`config.mk`:
```
export PLATFORM = asap7
export DESIGN_NAME = seq_udiv_12_6
export DESIGN_NICKNAME = d
export VERILOG_FILES = /design/src/rtl/udiv_pkg.sv /design/src/rtl/seq_udiv_12_6_step.sv /design/src/rtl/seq_udiv_12_6.sv
export SDC_FILE = /design/constraint.sdc
export NUM_CORES = 1
export LEC_CHECK = 0
export BUFFER_PORTS_ARGS = -buffer_cell BUFx4_ASAP7_75t_R
export CORE_UTILIZATION = 33
export CORNER = BC
export CTS_BUF_LIST = BUFx4_ASAP7_75t_R BUFx8_ASAP7_75t_R BUFx16f_ASAP7_75t_R
export DETAILED_ROUTE_END_ITERATION = 16
export HOLD_SLACK_MARGIN = 10.0
export PLACE_DENSITY = 0.5
export SLEW_MARGIN = 0
export SYNTH_ARGS = -nofsm -noshare
export SYNTH_HDL_FRONTEND = slang
export SYNTH_HIERARCHICAL = 1
export SYNTH_MINIMUM_KEEP_SIZE = 0
export SYNTH_SLANG_ARGS = --single-unit
```
`constraint.sdc`:
```
# times in ps, capacitances in fF
create_clock -name clk -period 290 [get_ports clk]
set_input_delay 58 -clock clk [delete_from_list [all_inputs] [get_ports clk]]
set_output_delay 58 -clock clk [all_outputs]
set_load 0.5 [all_outputs]
```
`src/rtl/udiv_pkg.sv`:
```
// udiv_pkg: shared types and constants for the sequential 12/6 unsigned divider.
//   state_t    - controller states (IDLE, CALC, DONE)
//   DIVIDEND_W - dividend / quotient width
//   DIVISOR_W  - divisor / remainder width
//   CNT_W      - iteration counter width (holds 0..DIVIDEND_W)
//   QUOT_ONES  - quotient reported for a zero divisor
package udiv_pkg;

    localparam int DIVIDEND_W = 12;
    localparam int DIVISOR_W  = 6;
    localparam int CNT_W      = $clog2(DIVIDEND_W + 1);

    localparam logic [DIVIDEND_W-1:0] QUOT_ONES = '1;

    typedef enum logic [1:0] {
        IDLE = 2'd0,
        CALC = 2'd1,
        DONE = 2'd2
    } state_t;

endpackage

```
`src/rtl/seq_udiv_12_6_step.sv`:
```
// udiv_step: one combinational restoring-division step.
//   rem_in  - current partial remainder (always < divisor)
//   bit_in  - next dividend bit shifted into the remainder
//   divisor - divisor
//   rem_out - next partial remainder
//   q_bit   - resolved quotient bit
module udiv_step
    import udiv_pkg::*;
(
    input  logic [DIVISOR_W-1:0] rem_in,
    input  logic                 bit_in,
    input  logic [DIVISOR_W-1:0] divisor,
    output logic [DIVISOR_W-1:0] rem_out,
    output logic                 q_bit
);

    logic [DIVISOR_W:0] t;
    logic [DIVISOR_W:0] diff;

    always_comb begin
        t    = {rem_in, bit_in};
        diff = t - {1'b0, divisor};
        // The trial value needs one extra bit; the result is below the
        // divisor again, so it fits back into DIVISOR_W bits.
        if (t >= {1'b0, divisor}) begin
            q_bit   = 1'b1;
            rem_out = diff[DIVISOR_W-1:0];
        end else begin
            q_bit   = 1'b0;
            rem_out = t[DIVISOR_W-1:0];
        end
    end

endmodule

```
`src/rtl/seq_udiv_12_6.sv`:
```
// seq_udiv_12_6: sequential unsigned restoring divider, 12-bit dividend by
// 6-bit divisor, one quotient bit per clock.
//   clk, rst_n           - clock, asynchronous active-low reset
//   in_valid / in_ready  - operand handshake (ready only while idle)
//   dividend, divisor    - unsigned operands
//   out_valid/out_ready  - result handshake (result held until taken)
//   quotient, remainder  - unsigned results
//   div_zero             - result came from a zero divisor
module seq_udiv_12_6
    import udiv_pkg::*;
(
    input  logic                  clk,
    input  logic                  rst_n,
    input  logic                  in_valid,
    output logic                  in_ready,
    input  logic [DIVIDEND_W-1:0] dividend,
    input  logic [DIVISOR_W-1:0]  divisor,
    output logic                  out_valid,
    input  logic                  out_ready,
    output logic [DIVIDEND_W-1:0] quotient,
    output logic [DIVISOR_W-1:0]  remainder,
    output logic                  div_zero
);

    state_t                state, state_nxt;
    logic [CNT_W-1:0]      cnt;
    logic [DIVIDEND_W-1:0] q_reg;
    logic [DIVISOR_W-1:0]  r_reg;
    logic [DIVISOR_W-1:0]  d_reg;
    logic                  dz_reg;
    logic [DIVISOR_W-1:0]  r_next;
    logic                  q_bit;

    // q_reg doubles as the dividend shift register: its MSB feeds the step
    // while resolved quotient bits enter at the LSB.
    udiv_step u_step (
        .rem_in  (r_reg),
        .bit_in  (q_reg[DIVIDEND_W-1]),
        .divisor (d_reg),
        .rem_out (r_next),
        .q_bit   (q_bit)
    );

    always_ff @(posedge clk or negedge rst_n) begin
        if (!rst_n) begin
            state <= IDLE;
        end else begin
            state <= state_nxt;
        end
    end

    always_comb begin
        state_nxt = state;
        case (state)
            IDLE: begin
                if (in_valid) begin
                    state_nxt = (divisor == '0) ? DONE : CALC;
                end
            end
            CALC: begin
                if (cnt == CNT_W'(1)) begin
                    state_nxt = DONE;
                end
            end
            DONE: begin
                if (out_ready) begin
                    state_nxt = IDLE;
                end
            end
            default: state_nxt = IDLE;
        endcase
    end

    always_ff @(posedge clk or negedge rst_n) begin
        if (!rst_n) begin
            cnt    <= '0;
            q_reg  <= '0;
            r_reg  <= '0;
            d_reg  <= '0;
            dz_reg <= 1'b0;
        end else begin
            case (state)
                IDLE: begin
                    if (in_valid) begin
                        d_reg <= divisor;
                        if (divisor == '0) begin
                            q_reg  <= QUOT_ONES;
                            r_reg  <= dividend[DIVISOR_W-1:0];
                            dz_reg <= 1'b1;
                            cnt    <= '0;
                        end else begin
                            q_reg  <= dividend;
                            r_reg  <= '0;
                            dz_reg <= 1'b0;
                            cnt    <= CNT_W'(DIVIDEND_W);
                        end
                    end
                end
                CALC: begin
                    q_reg <= {q_reg[DIVIDEND_W-2:0], q_bit};
                    r_reg <= r_next;
                    cnt   <= cnt - CNT_W'(1);
                end
                default: ;
            endcase
        end
    end

    assign in_ready  = (state == IDLE);
    assign out_valid = (state == DONE);
    assign quotient  = q_reg;
    assign remainder = r_reg;
    assign div_zero  = dz_reg;

endmodule

```
`asap7_excerpts/config.mk`:
```
# Some lines of asap7/config.mk
# The design's config.mk overrides what is set with ?=.
export DONT_USE_CELLS          = *x1p*_ASAP7* *xp*_ASAP7*
export DONT_USE_CELLS          += SDF* ICG*
export IO_PLACER_H             ?= M4
export IO_PLACER_V             ?= M5
export MIN_ROUTING_LAYER       ?= M2
export MIN_CLK_ROUTING_LAYER   ?= M4
export MAX_ROUTING_LAYER       ?= M7
```
`asap7_excerpts/tech.lef`:
```
# Some lines of asap7/lef/asap7_tech_1x_201209.lef
LAYER M2
  TYPE ROUTING ;
  DIRECTION HORIZONTAL ;
  WIDTH 0.018 ;
  PITCH 0.045 0.036 ;
END M2
LAYER M3
  TYPE ROUTING ;
  DIRECTION VERTICAL ;
  PITCH 0.036 ;
  WIDTH 0.018 ;
END M3
LAYER M4
  TYPE ROUTING ;
  DIRECTION HORIZONTAL ;
  PITCH 0.048 ;
  WIDTH 0.024 ;
END M4
LAYER M5
  TYPE ROUTING ;
  DIRECTION VERTICAL ;
  PITCH 0.048 ;
  WIDTH 0.024 ;
END M5
LAYER M6
  TYPE ROUTING ;
  DIRECTION HORIZONTAL ;
  PITCH 0.064 ;
  WIDTH 0.032 ;
END M6
LAYER M7
  TYPE ROUTING ;
  DIRECTION VERTICAL ;
  PITCH 0.064 ;
  WIDTH 0.032 ;
  TYPE ROUTING ;
  DIRECTION VERTICAL ;
END M7
# Some lines of asap7/lef/asap7sc7p5t_28_R_1x_220121a.lef
SITE asap7sc7p5t
  CLASS CORE ;
  SIZE 0.054 BY 0.270 ;
END asap7sc7p5t
```
`asap7_excerpts/setRC.tcl`:
```
# Some lines of asap7/setRC.tcl
# kohm/um and fF/um, for estimates until the routed wires are extracted.
set_layer_rc -layer M2 -resistance 4.62311E-02 -capacitance 1.84542E-01
set_layer_rc -layer M3 -resistance 3.63251E-02 -capacitance 1.53955E-01
set_layer_rc -layer M4 -resistance 2.03083E-02 -capacitance 1.89434E-01
set_layer_rc -layer M5 -resistance 1.93005E-02 -capacitance 1.71593E-01
set_layer_rc -layer M6 -resistance 1.18619E-02 -capacitance 1.76146E-01
set_layer_rc -layer M7 -resistance 1.25311E-02 -capacitance 1.47030E-01
set_wire_rc -signal -resistance 3.23151E-02 -capacitance 1.73323E-01
set_wire_rc -clock -resistance 5.13971E-02 -capacitance 1.44549E-01
```
`asap7_excerpts/cells.lib`:
```
/* Parts of the Liberty data used for synthesis and timing (excerpt, values as in the source).
   Cells: for some kinds of gate, the type with the most total area after synthesis of the first
   run. Some cells of the worst setup path after layout of the first run are included. Delay tables
   are given for some arcs of that path. Of an arc's conditions, only those that set its delay on
   the path are kept. The other tables are samples, cut to their first index points. Units and
   nominal conditions, the same in each file, are given once. Everything else is left out. */
/* asap7/lib/NLDM/asap7sc7p5t_AO_RVT_FF_nldm_211120.lib.gz */
library (asap7sc7p5t_AO_RVT_FF_nldm_211120) {
  delay_model : table_lookup;
  capacitive_load_unit (1,ff);
  leakage_power_unit : "1pW";
  time_unit : "1ps";
  voltage_unit : "1V";
  nom_temperature : 0;
  nom_voltage : 0.77;
  operating_conditions (PVT_0P77V_0C) {
    process : 1;
    temperature : 0;
    voltage : 0.77;
  }
  cell (AO21x1_ASAP7_75t_R) {
    area : 0.08748;
    leakage_power () {
      value : 82.0151;
    }
    pin (Y) {
      direction : output;
      function : "(A1 * A2) + (B)";
    }
    pin (A1) {
      direction : input;
      capacitance : 0.620008;
    }
    pin (A2) {
      direction : input;
      capacitance : 0.634173;
    }
    pin (B) {
      direction : input;
      capacitance : 0.634463;
    }
  }
}
/* asap7/lib/NLDM/asap7sc7p5t_INVBUF_RVT_FF_nldm_220122.lib.gz */
library (asap7sc7p5t_INVBUF_RVT_FF_nldm_211120) {
  cell (INVx1_ASAP7_75t_R) {
    area : 0.04374;
    leakage_power () {
      value : 32.6162;
    }
    pin (Y) {
      direction : output;
      function : "!A";
    }
    pin (A) {
      direction : input;
      capacitance : 0.683716;
    }
  }
}
/* asap7/lib/NLDM/asap7sc7p5t_SIMPLE_RVT_FF_nldm_211120.lib.gz */
library (asap7sc7p5t_SIMPLE_RVT_FF_nldm_250407) {
  lu_table_template (delay_template_7x7) {
    variable_1 : input_net_transition;
    variable_2 : total_output_net_capacitance;
  }
  cell (AND2x2_ASAP7_75t_R) {
    area : 0.08748;
    pin (Y) {
      direction : output;
      function : "(A * B)";
      timing () {
        related_pin : "B";
        timing_sense : positive_unate;
        timing_type : combinational;
        cell_rise (delay_template_7x7) {
          index_1 ("5, 10, 20, 40, 80, 160, 320");
          index_2 ("1.44, 2.88, 5.76, 11.52, 23.04, 46.08, 92.16");
          values ( \
            "14.5526, 17.064, 21.3821, 29.3052, 44.6323, 75.0805, 135.871", \
            "16.0074, 18.5079, 22.8394, 30.7643, 46.0984, 76.553, 137.348", \
            "18.674, 21.1732, 25.5252, 33.439, 48.7714, 79.2408, 140.036", \
            "22.2, 24.7497, 29.1523, 37.1895, 52.5519, 83.0027, 143.811", \
            "26.787, 29.3834, 33.8191, 41.8233, 57.2419, 87.7866, 148.593", \
            "32.2677, 35.0826, 39.6322, 47.6557, 62.9111, 93.4601, 154.605", \
            "38.3376, 41.5458, 46.4652, 54.6509, 69.957, 100.328, 161.188" \
          );
        }
      }
    }
    pin (A) {
      direction : input;
      capacitance : 0.565527;
    }
    pin (B) {
      direction : input;
      capacitance : 0.577011;
    }
  }
  cell (MAJx2_ASAP7_75t_R) {
    area : 0.13122;
    pin (Y) {
      direction : output;
      function : "(A * B) + (A * C) + (B * C)";
      timing () {
        related_pin : "C";
        timing_sense : positive_unate;
        timing_type : combinational;
        when : "(A * !B)";
        cell_rise (delay_template_7x7) {
          index_1 ("5, 10, 20, 40, 80, 160, 320");
          index_2 ("1.44, 2.88, 5.76, 11.52, 23.04, 46.08, 92.16");
          values ( \
            "17.1537, 19.7419, 24.1581, 32.1533, 47.51, 77.9558, 138.705", \
            "18.2485, 20.8352, 25.2554, 33.2554, 48.6157, 79.0622, 139.815", \
            "20.1717, 22.7621, 27.18, 35.1827, 50.5486, 80.9877, 141.749", \
            "23.0946, 25.7364, 30.2163, 38.2822, 53.6787, 84.1276, 144.905", \
            "27.2113, 29.942, 34.5037, 42.6272, 58.0876, 88.5768, 149.359", \
            "32.2836, 35.1887, 39.9032, 48.157, 63.6137, 94.1578, 154.992", \
            "38.1136, 41.3925, 46.5212, 54.9882, 70.6203, 101.191, 162.034" \
          );
        }
      }
    }
    pin (A) {
      direction : input;
      capacitance : 0.660089;
    }
    pin (B) {
      direction : input;
      capacitance : 1.2507;
    }
    pin (C) {
      direction : input;
      capacitance : 1.07706;
    }
  }
}
/* asap7/lib/NLDM/asap7sc7p5t_SEQ_RVT_FF_nldm_220123.lib */
library (asap7sc7p5t_SEQ_RVT_FF_nldm_220123) {
  lu_table_template (delay_template_7x7) {
    variable_1 : input_net_transition;
    variable_2 : total_output_net_capacitance;
  }
  power_lut_template (passive_power_template_7x1) {
    variable_1 : input_transition_time;
  }
  cell (DFFASRHQNx1_ASAP7_75t_R) {
    area : 0.37908;
    leakage_power () {
      value : 190.671;
    }
    pin (QN) {
      direction : output;
      function : "IQN";
      timing () {
        related_pin : "CLK";
        timing_sense : non_unate;
        timing_type : rising_edge;
        cell_fall (delay_template_7x7) {
          index_1 ("5, 10, 20, 40, 80, 160, 320");
          index_2 ("0.72, 1.44, 2.88, 5.76, 11.52, 23.04, 46.08");
          values ( \
            "36.5224, 40.4407, 46.7566, 56.3899, 71.9257, 99.6584, 153.253", \
            "38.0546, 41.9779, 48.2945, 57.9249, 73.4601, 101.169, 154.744", \
            "40.8568, 44.7739, 51.0991, 60.73, 76.2625, 103.966, 157.508", \
            "45.0069, 48.9207, 55.2367, 64.8754, 80.4174, 108.155, 161.747", \
            "50.5199, 54.4289, 60.7485, 70.3828, 85.9414, 113.695, 167.257", \
            "57.7569, 61.6462, 67.9493, 77.5765, 93.1119, 120.851, 174.49", \
            "66.8251, 70.6945, 76.9778, 86.5942, 102.135, 129.85, 183.41" \
          );
        }
      }
    }
    pin (CLK) {
      direction : input;
      capacitance : 0.503152;
      internal_power () {
        when : "(!D * !RESETN * !SETN * !QN)";
        rise_power (passive_power_template_7x1) {
          index_1 ("5, 10");
          values ( \
            "0.3345, 0.32966" \
          );
        }
      }
    }
    pin (D) {
      direction : input;
      capacitance : 0.623429;
    }
    pin (RESETN) {
      direction : input;
      capacitance : 0.802909;
    }
    pin (SETN) {
      direction : input;
      capacitance : 1.16446;
    }
    ff (IQN,IQNN) {
      clear : "!SETN";
      clocked_on : "CLK";
      next_state : "!D";
      preset : "!RESETN";
    }
  }
}
```
* After elaboration in Yosys (flattened, before gate mapping)
Index checks and enable logic that the tools add are counted.
** Operators by class
- Eq/ne operators :: 6
- $lt $le $gt $ge :: 1
- Muxes and demuxes :: 17
- Reduce and logical (&&, ||, !) cells :: 6
- $add $sub $neg :: 2
** Operators by type and width (count)
- 12-bit two-way mux :: 2
- 12-bit case mux with 2 select lines :: 1
- 6-bit two-way mux :: 3
- 6-bit case mux with 2 select lines :: 1
- 2-bit two-way mux :: 4
- 4-bit two-way mux :: 2
- 4-bit case mux with 2 select lines :: 1
- 7-bit by 6-bit >= comparator with 1-bit output :: 1
- 6-bit zero test :: 1
- 2-bit case mux with 3 select lines :: 1
- 6-bit subtractor :: 1
- 4-bit by 1-bit == test with 1-bit output, second input constant :: 1
- 2-bit inequality test, second input constant :: 2
- 2-bit AND reduction :: 2
- 4-bit by 1-bit subtractor with 4-bit output, second input constant :: 1
- 3-bit AND reduction :: 1
- 2-bit by 1-bit == test with 1-bit output, second input constant :: 1
- 2-bit == test, second input constant :: 1
- 2-bit zero test :: 1
- 1-bit two-way mux :: 2
- 2-bit by 1-bit inequality test with 1-bit output, second input constant :: 1
- 2-bit nonzero test :: 1
** Word-level totals
- Flip-flop bits (word level) :: 31
- Output and inout port bits :: 21
- Logic and storage cells :: 38
- Input bits :: 22

* Depth between registers and ports, before layout
Gate-level depths: netlist of the first run.
- Depth in word-level cells :: 4
- Gate-level depth with buffers :: 12
- Gate-level depth less buffers :: 12

* Modules after synthesis
The synthesis of the first run kept the hierarchy.
** Modules (own cells, without submodules)
- seq_udiv_12_6 :: area each 25.340 um2, cells an instance 179, seq. area each 11.751 um2, times used 1
- udiv_step :: area each 4.870 um2, cells an instance 44, seq. area each 0.000 um2, times used 1

* Worst setup path after synthesis of the first run
No wires, ideal clock.
- Path kind :: flip-flop to flip-flop
- Start :: register q_reg[11] (netlist: quotient[11])
- End :: register r_reg[4] (netlist: remainder[4])
- Data arrival time :: 234.9 ps
- Period minus slack after synthesis :: 249.5 ps
- Library setup time :: 14.6 ps
- Setup slack :: 40.5 ps
- Cell stages (with the launch flop) :: 13
- Path through :: DFFASRHQNx1 INVx1 INVx1 AND2x2 FAx1 MAJx2 MAJx2 XNOR2x2 AO21x1 XNOR2x1 AND3x1 AO221x1 AND2x2
** On the way
- Cells in the longest elaborated chain, start to end :: 3
- Elaborated cells on any way between the ends :: 4
- Those cells by class :: add/sub: 1; order compare: 1; mux: 2
** Ends and longest elaborated chain
- start: declaration :: RTL line seq_udiv_12_6.sv:27 : logic [DIVIDEND_W-1:0] q_reg;
- start signal: assignment :: RTL line seq_udiv_12_6.sv:92 : q_reg <= dividend;
- start signal: assignment :: RTL line seq_udiv_12_6.sv:100 : q_reg <= {q_reg[DIVIDEND_W-2:0], q_bit};
- 6-bit subtractor / 7-bit by 6-bit >= comparator with 1-bit output (equally long branches) :: RTL line seq_udiv_12_6_step.sv:22, seq_udiv_12_6_step.sv:25
- 6-bit two-way mux (*) :: RTL line seq_udiv_12_6_step.sv:25 : if (t >= {1'b0, divisor}) begin
- net r_next[4] :: RTL line seq_udiv_12_6.sv:31 : logic [DIVISOR_W-1:0] r_next;
- 6-bit case mux with 2 select lines (*) :: RTL line seq_udiv_12_6.sv:82 : case (state)
- end signal: assignment :: RTL line seq_udiv_12_6.sv:88 : r_reg <= dividend[DIVISOR_W-1:0];
- end signal: assignment :: RTL line seq_udiv_12_6.sv:101 : r_reg <= r_next;
- end: declaration :: RTL line seq_udiv_12_6.sv:28 : logic [DIVISOR_W-1:0] r_reg;
Mark *: on every way through the listed nets, which the timed path passes. The rest lies on a longest branch.
A chain may end at the register's enable or synchronous reset.

* Worst setup path after layout of the first run
Same ends and word-level chain as after synthesis.

* Cells and area after synthesis of the first run, for the excerpt's cell types
** Instances and area
- DFFASRHQNx1 :: count 31, area 11.751 um2
- AO21x1 :: count 26, area 2.274 um2
- INVx1 :: count 37, area 1.618 um2
- AND2x2 :: count 18, area 1.575 um2
- MAJx2 :: count 3, area 0.394 um2
- types not in the excerpt (34) :: count 108, area 12.597 um2
- all cells :: count 223, area 30.210 um2

* Cell delays on the worst setup path of the routed design of the first run
Loads are pin plus wire capacitance. Wire resistance can move a delay away from a plain table lookup.
** Start of the path
- Path kind :: flip-flop to flip-flop
- Clock arrival at the launching flip-flop :: 41.1 ps
** Arc by arc
- DFFASRHQNx1 :: arc CLK->QN, transitions rise->fall, input wire delay 0.0 ps, slew at the input 16.9 ps, fanout 1, load 0.73 fF, cell delay 40.0 ps, arrival at the output 81.1 ps
- INVx1 :: arc A->Y, transitions fall->rise, input wire delay 0.1 ps, slew at the input 14.2 ps, fanout 4, load 3.90 fF, cell delay 16.7 ps, arrival at the output 97.8 ps
- INVx1 :: arc A->Y, transitions rise->fall, input wire delay 0.2 ps, slew at the input 26.6 ps, fanout 2, load 1.10 fF, cell delay 9.6 ps, arrival at the output 107.6 ps
- AND2x2 :: arc A->Y, transitions fall->fall, input wire delay 0.1 ps, slew at the input 11.7 ps, fanout 1, load 1.74 fF, cell delay 17.5 ps, arrival at the output 125.2 ps
- FAx1 :: arc CI->CON, transitions fall->rise, input wire delay 0.1 ps, slew at the input 8.1 ps, fanout 2, load 2.26 fF, cell delay 22.5 ps, arrival at the output 147.8 ps
- MAJx2 :: arc C->Y, transitions rise->rise, input wire delay 0.1 ps, slew at the input 41.4 ps, fanout 1, load 1.25 fF, cell delay 22.8 ps, arrival at the output 170.7 ps
- MAJx2 :: arc C->Y, transitions rise->rise, input wire delay 0.2 ps, slew at the input 9.1 ps, fanout 1, load 1.09 fF, cell delay 17.4 ps, arrival at the output 188.3 ps
- XNOR2x2 :: arc B->Y, transitions rise->fall, input wire delay 0.1 ps, slew at the input 8.9 ps, fanout 1, load 0.67 fF, cell delay 24.1 ps, arrival at the output 212.5 ps
- AO21x1 :: arc B->Y, transitions fall->fall, input wire delay 0.0 ps, slew at the input 6.6 ps, fanout 1, load 1.72 fF, cell delay 18.2 ps, arrival at the output 230.7 ps
- XNOR2x1 :: arc B->Y, transitions fall->rise, input wire delay 0.1 ps, slew at the input 12.8 ps, fanout 1, load 0.75 fF, cell delay 9.3 ps, arrival at the output 240.1 ps
- AND3x1 :: arc C->Y, transitions rise->rise, input wire delay 0.1 ps, slew at the input 17.5 ps, fanout 1, load 0.59 fF, cell delay 18.2 ps, arrival at the output 258.4 ps
- AO221x1 :: arc C->Y, transitions rise->rise, input wire delay 0.0 ps, slew at the input 8.7 ps, fanout 1, load 0.61 fF, cell delay 14.3 ps, arrival at the output 272.7 ps
- AND2x2 :: arc B->Y, transitions rise->rise, input wire delay 0.0 ps, slew at the input 9.6 ps, fanout 1, load 0.66 fF, cell delay 14.5 ps, arrival at the output 287.3 ps
** At the end point
- Data arrival time :: 287.3 ps
- Required time :: 317.5 ps
- Setup slack :: 30.2 ps

==> out/metrics.csv, run 1 <==
stage;metric;value;unit
floorplanning;start_util;33.6;%
drt;drc_errors;0;
logic_synthesis;syn_inst;223;
floorplanning;std_cell_rows;35;
sta;setup_violations;0;
global_routing;grtUsageTotal;6.13;%
power;ir_drop;5210;uV
worst_setup_path;crit_family;adder cells;
logic_synthesis;async_flop_share;100;%
worst_setup_path;end_kind;register;
layout;diodes;0;
drt;routed_wl;655;um
clock_tree;insertion_delay;41;ps
drt;via_per_inst;6.18;
worst_setup_path;crit_path_top_delay_cell;DFFASRHQNx1;
power;clkPwrFrac;9.2;%
logic_synthesis;ys_top_cells_by_area;DFFASRHQNx1, AO21x1, INVx1;
logic_synthesis;synth.distinct_cells;39;
place;dp_slack;33.2;ps
drt;dr.pass1.iters;3;
layout;nNetsFinal;317;
logic_synthesis;synth_top_flop_cell;DFFASRHQNx1;
worst_setup_path;critPathMaxFanout;4;
layout;largest_reg_flops;12;
logic_synthesis;yosysSeqAreaShare;38.9;%
logic_synthesis;yosysWarningCount;33;
logic_synthesis;syn_area;30.2;um2
power;switching_share;37.3;%
drt;drt_iter0_markers;48;
sta;fmax;3.85;GHz
clock_tree;cts_made_buffers;5;
power;netSwitchingPower;484;uW
place;io_buffers;42;
layout;fill_cells;479;
logic_synthesis;yosysMostFrequentCell;INVx1;
global_routing;grt_pass1_wl;1.05;mm
worst_hold_path;min_path_type;input port to async pin;
drt;ant_nets;0;
floorplanning;die-height;11.6;um
layout;multi_input_area;15.5;um2
floorplanning;io_pins;43;
logic_synthesis;avgSynthCellArea;0.135;um2
drt;wl_per_cell;1.79;um
worst_setup_path;cp.arrival;287;ps
outcome;run_status;completed;
sta;timing.final.crit_share;89.6;%
clock_tree;cts.clk_slew.worst_paths;17;ps
place;hpwlAfterDp;495;um
global_routing;overflow;0;
power;seqPwrFrac;23.6;%
layout;postLayoutCoreUtil;42.1;%
sta;rsz0062_at_grt;false;
clock_tree;cts_root_buf;BUFx4;
flow_run;cap_violations;0;
power;p_comb_share;67.2;%
drt;vias;2257;
clock_tree;clock_sinks;31;
logic_synthesis;yosys.area.top_type_share;38.9;%
floorplanning;die_area;134;um2
sta;report.final.slew_viol_count;0;
place;gp_congestion;0.527;
global_routing;grt_pass1_vias;2106;
worst_setup_path;worstSetupStartpointType;register;
sta;finClkSkew;2.50;ps
clock_tree;ctsHoldBuffers;0;
sta;tightestPinTransition;74.1;ps
power;power_density;34300;nW/um2
power;p_leak;0.0198;uW
clock_tree;cts-resized-gates;0;
floorplanning;core_area;89.8;um2
logic_synthesis;ys_ff_latch;31;
clock_tree;cts_max_path_buffers;2;
worst_setup_path;path_class;register to register;
clock_tree;cts_setup_buffers;0;
sta;hold_violations;0;
worst_setup_path;required;318;ps
worst_setup_path;cp_slowest_stage_delay;40;ps
logic_synthesis;yosysTopAreaCell;DFFASRHQNx1;
worst_setup_path;crit_buf_inv;2;
power;p_int;813;uW
sta;final.setup.tns;0;ps
clock_tree;cts_tree;done;
worst_setup_path;path_cells;INVx1 -> INVx1 -> AND2x2 -> FAx1 -> MAJx2 -> MAJx2 -> XNOR2x2 -> AO21x1 -> XNOR2x1 -> AND3x1 -> AO221x1 -> AND2x2;
global_routing;grt_max_degree;32;
sta;finalWorstSetupSlack;30.2;ps
layout;area_growth;25.1;%
floorplanning;die_w;11.6;um
logic_synthesis;synth_common_cells;INVx1, DFFASRHQNx1, AO21x1;
layout;seq_area;11.8;um2
sta;relSlewSlack;76.9;%
clock_tree;htree_levels;2;
sta;min_period;260;ps
layout;drive_above_1_share;37.3;%
[worst reg2reg max path, stage delays in order, from the launching register on]
cell and delay [ps]:
DFFASRHQNx1 40, INVx1 17, INVx1 10, AND2x2 18, FAx1 23, MAJx2 23, MAJx2 18, XNOR2x2 24
AO21x1 18, XNOR2x1 9, AND3x1 18, AO221x1 14, AND2x2 15
[power groups by stage]
stage | clock network (uW) | logic [uW] | registers [uW]
global placement | 0 | 877 | 310
CTS | 122 | 879 | 306
floorplan | 0 | 734 | 310
global route | 128 | 917 | 310
finish | 119 | 872 | 306
detailed placement | 0 | 878 | 310
[metrics by stage]
step           cells  instance area [um2]  hold WS (ps)  total power (uW)
6_report         365                 37.8          25.6              1300
4_1_cts          365                 37.8          26.1              1310
2_1_floorplan    253                 31.5          41.1              1040
3_3_place_gp     357                 37.0          49.4              1190
5_1_grt          365                 37.8          24.1              1350
3_5_place_dp     357                 37.0          49.6              1190
[kinds of logic (layout without fill, tap and decap cells)]
group | count (synthesis) | in the layout | synth area share, %
AO/OA/AOI/OAI | 64 | 64 | 23.7
buffers and inverters | 51 | 93 | 9.75
flip-flops | 31 | 31 | 38.9
AND/OR/NAND/NOR | 62 | 62 | 20.0
other | 1 | 31 | 0.145
adder cells (fa/ha/maj) | 4 | 4 | 1.98
XOR/XNOR | 10 | 10 | 5.50
[placed cells by master (no fill, tap or decap), types with 2 or more instances in the layout]
master,netlist,final
AO32x2,8,8
TIEHIx1,1,31
BUFx3,5,4
OR3x1,11,11
MAJx2,3,3
AO32x1,4,4
OA211x2,3,3
INVx2,2,3
AOI21x1,3,3
OR3x4,4,4
NOR2x1,4,4
AO221x1,6,6
AND2x4,2,2
XNOR2x2,5,5
NAND2x1,3,3
AND3x1,13,13
BUFx4,0,47
INVx1,37,37
OA21x2,2,2
OAI21x1,2,2
XNOR2x1,4,4
DFFASRHQNx1,31,31
OR3x2,2,2
AO22x1,6,6
AND2x2,18,18
AO21x1,26,26
[final timing paths]
check                      slack (ps)  cells past startpoint           end          from
min in group clk                   38                      3      state[1]     out_ready
min reg2reg                        50                      2      div_zero      div_zero
max in group asynchronous         248                      1      d_reg[4]         rst_n
max reg2reg                        30                     12  remainder[4]  quotient[11]
max                                30                     12  remainder[4]  quotient[11]
min                                26                      1        cnt[2]         rst_n
[area by class of cell]
class,count,area share [%]
Timing Repair Buffer,46,12.3
Clock buffer,6,1.81
Sequential cell,31,31.1
Tie cell,31,3.59
Multi-Input combinational cell,140,40.9
Clock inverter,2,0.347
Tap cell,70,5.40
Inverter,39,4.59
[per-layer routing]
metal	global-route usage, %	wire length [um]	vias up
M2	13.1	259	1244
M4	2.35	47	29
M5	1.82	23	0
M3	12.6	325	115
M7	0	0	-
M1	-	-	869
M6	0	0	0
(Power assumes the default switching activity.)
==> run 2: changes to the inputs <==
CORE_UTILIZATION = 55   (was 33)
PLACE_DENSITY = 0.76   (was 0.5)
==> run 2 against run 1 <==
  * Sequential power is 4% higher
  * Critical path depth stayed put
  * Total power is 0.60% higher
  * Clock skew is 0.081 ps higher
  * Fmax is 0.75% higher
  * Final cell count is 4.7% lower
  * Via count is 1.7% lower
  * Critical path type unchanged
  * Critical endpoint unchanged
  * Largest power group unchanged
==> out/metrics.csv, run 2 (synthesized netlist as in run 1, its figures left out) <==
stage;metric;value;unit;change
outcome;run_status;completed;;
clock_tree;cts-resized-gates;0;;unchanged
worst_setup_path;r2r_start;quotient[11];;
power;p_comb_share;65.3;%;-1.9 points
layout;layout_common_cells;BUFx4, INVx1, DFFASRHQNx1, TIEHIx1, AO21x1;;
clock_tree;cts_setup_buffers;0;;unchanged
layout;drive_above_1_share;37.1;%;-0.21 points
floorplanning;io_pins;43;;unchanged
sta;min_period;258;ps;-1.93 ps
place;dp_slack;34.0;ps;+0.886 ps
worst_hold_path;min_path_type;input port to async pin;;
layout;final_design_area_no_fill;37.4;um2;-1.1%
floorplanning;core_area;53.5;um2;-40%
global_routing;overflow;0;;unchanged
power;ir_drop;6240;uV;+20%
clock_tree;cts_max_path_buffers;2;;unchanged
global_routing;grt_max_degree;32;;unchanged
clock_tree;htree_levels;2;;unchanged
clock_tree;insertion_delay;41;ps;about the same
drt;drc_errors;0;;unchanged
sta;fmax;3.88;GHz;+0.75%
drt;dr.pass1.iters;4;;+1
power;p_int;831;uW;+2.2%
layout;fill_cells;308;;-36%
drt;wl_per_cell;1.62;um;-9.8%
place;hpwlAfterDp;426;um;-14%
floorplanning;start_util;56.4;%;+23 points
worst_setup_path;reg2regPathDepth;12;;unchanged
worst_setup_path;r2r_slack;32;ps;+2 ps
global_routing;grtUsageTotal;8.41;%;+2.3 points
worst_setup_path;crit_buf_inv;2;;unchanged
place;gp_congestion;0.539;;+2.2%
clock_tree;clock_sinks;31;;unchanged
place;place_area;36.4;um2;-1.5%
layout;area_growth;23.8;%;
worst_setup_path;path_cells;INVx1 -> INVx1 -> AND2x2 -> FAx1 -> MAJx2 -> MAJx2 -> XNOR2x2 -> AO21x1 -> XNOR2x1 -> AND3x1 -> AO221x1 -> AND2x2;;
sta;rsz0062_at_grt;false;;
drt;routed_wl;563;um;-14%
global_routing;grt_pass1_vias;2158;;+2.5%
clock_tree;cts_root_buf;BUFx4;;
worst_setup_path;crit_family;adder cells;;
sta;relSlewSlack;74.9;%;-1.9 points
global_routing;grt_pass1_wl;947;um;-9.8%
sta;finalWorstSetupSlack;32.1;ps;+1.93 ps
layout;nNetsFinal;316;;-0.32%
power;power_density;34900;nW/um2;+1.7%
clock_tree;cts.clk_slew.worst_paths;15;ps;about the same
worst_setup_path;cp.arrival;285;ps;-2 ps
drt;ant_nets;0;;unchanged
flow_run;cap_violations;0;;unchanged
sta;tightestPinTransition;80.2;ps;+6.13 ps
layout;largest_reg_flops;12;;unchanged
drt;drt_iter0_markers;55;;+15%
worst_setup_path;required;317;ps;about the same
sta;hold_violations;0;;unchanged
clock_tree;ctsHoldBuffers;0;;unchanged
drt;via_per_inst;6.37;;+3.1%
layout;mostFrequentLayoutCell;BUFx4;;
worst_setup_path;critPathMaxFanout;4;;unchanged
worst_setup_path;path_class;register to register;;
sta;timing.final.crit_share;88.9;%;-0.67 points
power;netSwitchingPower;474;uW;-2.1%
floorplanning;die-height;9.41;um;-19%
floorplanning;die_area;88.6;um2;-34%
floorplanning;std_cell_rows;27;;-23%
worst_setup_path;cp_slowest_stage_delay;39;ps;about the same
drt;vias;2218;;-1.7%
layout;diodes;0;;unchanged
worst_setup_path;worstSetupStartpointType;register;;
place;io_buffers;42;;unchanged
floorplanning;die_w;9.41;um;-19%
power;power;1310;uW;+0.60%
worst_setup_path;end_kind;register;;
sta;setup_violations;0;;unchanged
sta;finClkSkew;2.58;ps;+0.0808 ps
worst_setup_path;crit_path_top_delay_cell;DFFASRHQNx1;;
clock_tree;cts_tree;done;;
power;switching_share;36.3;%;-1.0 points
worst_setup_path;regToRegEndpoint;remainder[4];;
power;p_leak;0.0199;uW;+0.40%
clock_tree;cts_made_buffers;5;;unchanged
layout;postLayoutCoreUtil;69.9;%;+28 points
sta;final.setup.tns;0;ps;unchanged
power;seqPwrFrac;24.4;%;+0.8 points
sta;report.final.slew_viol_count;0;;unchanged
power;clkPwrFrac;10.3;%;+1.1 points
==> run 2: metrics by stage <==
step                hold slack [ps]  cells
global placement               49.2    340
CTS                            27.1    348
finish                         26.0    348
detailed placement             49.5    340
global route                   25.5    348
floorplan                      41.1    253
==> run 2: final cells by class <==
type                    count  area (um2)  area share, %
multi-input cells         140        15.5           41.4
flip-flops and latches     31        11.8           31.4
repair buffers             45        4.55           12.2
inverters                  39        1.74           4.64
well taps                  54        1.57           4.21
tie cells                  31        1.36           3.63
clock buffers               8       0.962           2.57
==> run 2: layer usage <==
layer,routed length (um),track usage (%)
M2,202,17.7
M3,281,16.9
M4,61,4.01
M5,17,2.48
M6,0,0
M7,0,0
==> run 2: worst max path at each step <==
stage                             from      endpoint  slack [ps]  cells past startpoint
after floorplan           quotient[11]  remainder[4]          40                     12
after global placement    quotient[11]  remainder[4]          36                     12
after global routing      quotient[11]  remainder[4]          24                     12
after detailed placement  quotient[11]  remainder[4]          34                     12
final                     quotient[11]  remainder[4]          32                     12
after CTS                 quotient[11]  remainder[4]          32                     12
==> run 2: power by group through the flow <==
stage	registers [uW]	clock network, uW	logic, uW
after floorplan	310	0	734
after global placement	323	0	848
after detailed placement	323	0	852
after CTS	319	136	853
after global routing	323	141	890
final	319	135	852
==> run 3: changes to the inputs <==
HOLD_SLACK_MARGIN = 5.0   (was 10.0)
SKIP_CTS_REPAIR_TIMING = 1   (was unset)
clock period = 250 ps   (was 290 ps; I/O delays follow)
==> run 3 against run 2 <==
  * Total power is 17% higher
  * Global-route usage is 0.069 points higher
  * Critical path type unchanged
  * Critical path depth stayed put
==> out/metrics.csv, run 3 (synthesized netlist as in run 1, its figures left out) <==
stage;metric;value;unit;change
worst_setup_path;end_kind;register;;
floorplanning;die-height;9.41;um;unchanged
worst_setup_path;cp.arrival;277;ps;-8 ps
sta;setup_violations;0;;unchanged
place;place_area;36.9;um2;+1.2%
worst_setup_path;crit_path_top_delay_cell;DFFASRHQNx1;;
sta;finalWorstSetupSlack;0.131;ps;-32.0 ps
floorplanning;io_pins;43;;unchanged
drt;dr.pass1.iters;2;;-2
sta;rsz0062_at_grt;true;;
sta;hold_violations;0;;unchanged
drt;via_per_inst;6.58;;+3.2%
layout;final_design_area_no_fill;37.8;um2;+1.1%
power;ir_drop;8320;uV;+33%
power;power_density;40500;nW/um2;+16%
clock_tree;insertion_delay;42;ps;about the same
flow_run;cap_violations;0;;unchanged
worst_hold_path;min_path_type;input port to async pin;;
outcome;run_status;completed;;
sta;relSlewSlack;77.8;%;+2.9 points
floorplanning;core_area;53.5;um2;unchanged
worst_setup_path;reg2regPathDepth;12;;unchanged
sta;timing.hold.ws;16.4;ps;-9.67 ps
floorplanning;std_cell_rows;27;;unchanged
layout;diodes;0;;unchanged
layout;largest_reg_flops;12;;unchanged
layout;nNetsFinal;322;;+1.9%
worst_setup_path;r2r_slack;0.1;ps;-32 ps
clock_tree;cts_root_buf;BUFx4;;
layout;mostFrequentLayoutCell;BUFx4;;
clock_tree;cts_tree;done;;
layout;area_growth;25.1;%;
global_routing;grt_max_degree;32;;unchanged
worst_setup_path;crit_start;quotient[11];;
worst_setup_path;path_cells;INVx1 -> INVx1 -> AND2x2 -> FAx1 -> MAJx2 -> MAJx2 -> XNOR2x2 -> AO21x1 -> XNOR2x1 -> AND3x1 -> AO221x1 -> AND2x2;;
global_routing;grt_pass1_wl;954;um;+0.74%
drt;drt_iter0_markers;56;;+1.8%
place;hpwlAfterDp;446;um;+4.7%
worst_setup_path;worstSetupStartpointType;register;;
global_routing;grt_pass1_vias;2172;;+0.65%
place;gp_congestion;0.541;;+0.39%
worst_setup_path;r2r_start;quotient[11];;
clock_tree;clock_sinks;31;;unchanged
clock_tree;cts_max_path_buffers;2;;unchanged
worst_setup_path;cp_slowest_stage_delay;40;ps;about the same
place;dp_slack;2.84;ps;-31.2 ps
floorplanning;die_w;9.41;um;unchanged
drt;wl_per_cell;1.66;um;+2.7%
clock_tree;cts_made_buffers;5;;unchanged
sta;min_period;250;ps;-8.00 ps
drt;routed_wl;588;um;+4.4%
drt;vias;2329;;+5.0%
layout;layout_common_cells;BUFx4, INVx1, DFFASRHQNx1, TIEHIx1, AO21x1;;
global_routing;overflow;0;;unchanged
sta;report.final.slew_viol_count;0;;unchanged
sta;final.setup.tns;0;ps;unchanged
layout;fill_cells;297;;-3.6%
sta;tightestPinTransition;71.0;ps;-9.20 ps
floorplanning;die_area;88.6;um2;unchanged
layout;multi_input_area;15.5;um2;unchanged
layout;seq_area;11.8;um2;unchanged
floorplanning;start_util;56.4;%;unchanged
global_routing;grtUsageTotal;8.48;%;+0.069 points
place;io_buffers;42;;unchanged
sta;finClkSkew;3.32;ps;+0.743 ps
worst_setup_path;path_class;register to register;;
sta;fmax;4.00;GHz;+3.2%
worst_setup_path;required;277;ps;-40 ps
worst_setup_path;crit_buf_inv;2;;unchanged
sta;timing.final.crit_share;99.9;%;+11 points
drt;drc_errors;0;;unchanged
clock_tree;cts.clk_slew.worst_paths;17;ps;+2 ps
power;p_leak;0.0202;uW;+1.5%
worst_setup_path;crit_family;adder cells;;
layout;postLayoutCoreUtil;70.6;%;+0.74 points
worst_setup_path;critPathMaxFanout;2;;-2
drt;ant_nets;0;;unchanged
layout;drive_above_1_share;38.7;%;+1.6 points
worst_setup_path;regToRegEndpoint;remainder[4];;
clock_tree;htree_levels;2;;unchanged
-- run 3: cell count changes in the layout (fill, tap and decap cells not counted), sizes merged --
cell | previous run | this run
BUF | 53 | 57
INV | 39 | 41
-- run 3: cell type report --
cell class	count	share of cell area (%)
tie cells	31	3.59
inverters	39	4.63
flip-flops and latches	31	31.1
clock buffers	6	1.81
well taps	54	4.17
clock inverters	2	0.347
repair buffers	51	13.4
multi-input cells	140	40.9
-- run 3: report_power, final --
part           leakage, uW  internal [uW]  switching [uW]  total (uW)
Combinational       0.0160            580             448        1030
Sequential         0.00352            314            50.7         365
Clock             0.000614           69.0            67.9         137
-- run 3: how the worst max path moves through the flow --
stage	endpoint	slack, ps	cells after the start
2_1_floorplan	remainder[4]	0.5	12
5_1_grt	remainder[4]	-6	12
6_report	remainder[4]	0.1	12
3_5_place_dp	remainder[4]	3	12
4_1_cts	remainder[4]	-0.7	12
3_3_place_gp	remainder[4]	5	12
-- run 3: through the flow --
step | power, uW | cells
floorplan | 1210 | 253
global placement | 1380 | 345
detailed placement | 1380 | 345
CTS | 1520 | 353
global route | 1580 | 354
finish | 1530 | 354
-- run 3: layer usage --
metal | track usage, % | wire (um) | vias up
M6 | 0 | 0 | 0
M1 | - | - | 880
M4 | 3.03 | 56 | 30
M7 | 0 | 0 | -
M2 | 17.6 | 210 | 1265
M5 | 2.63 | 20 | 0
M3 | 17.9 | 301 | 154
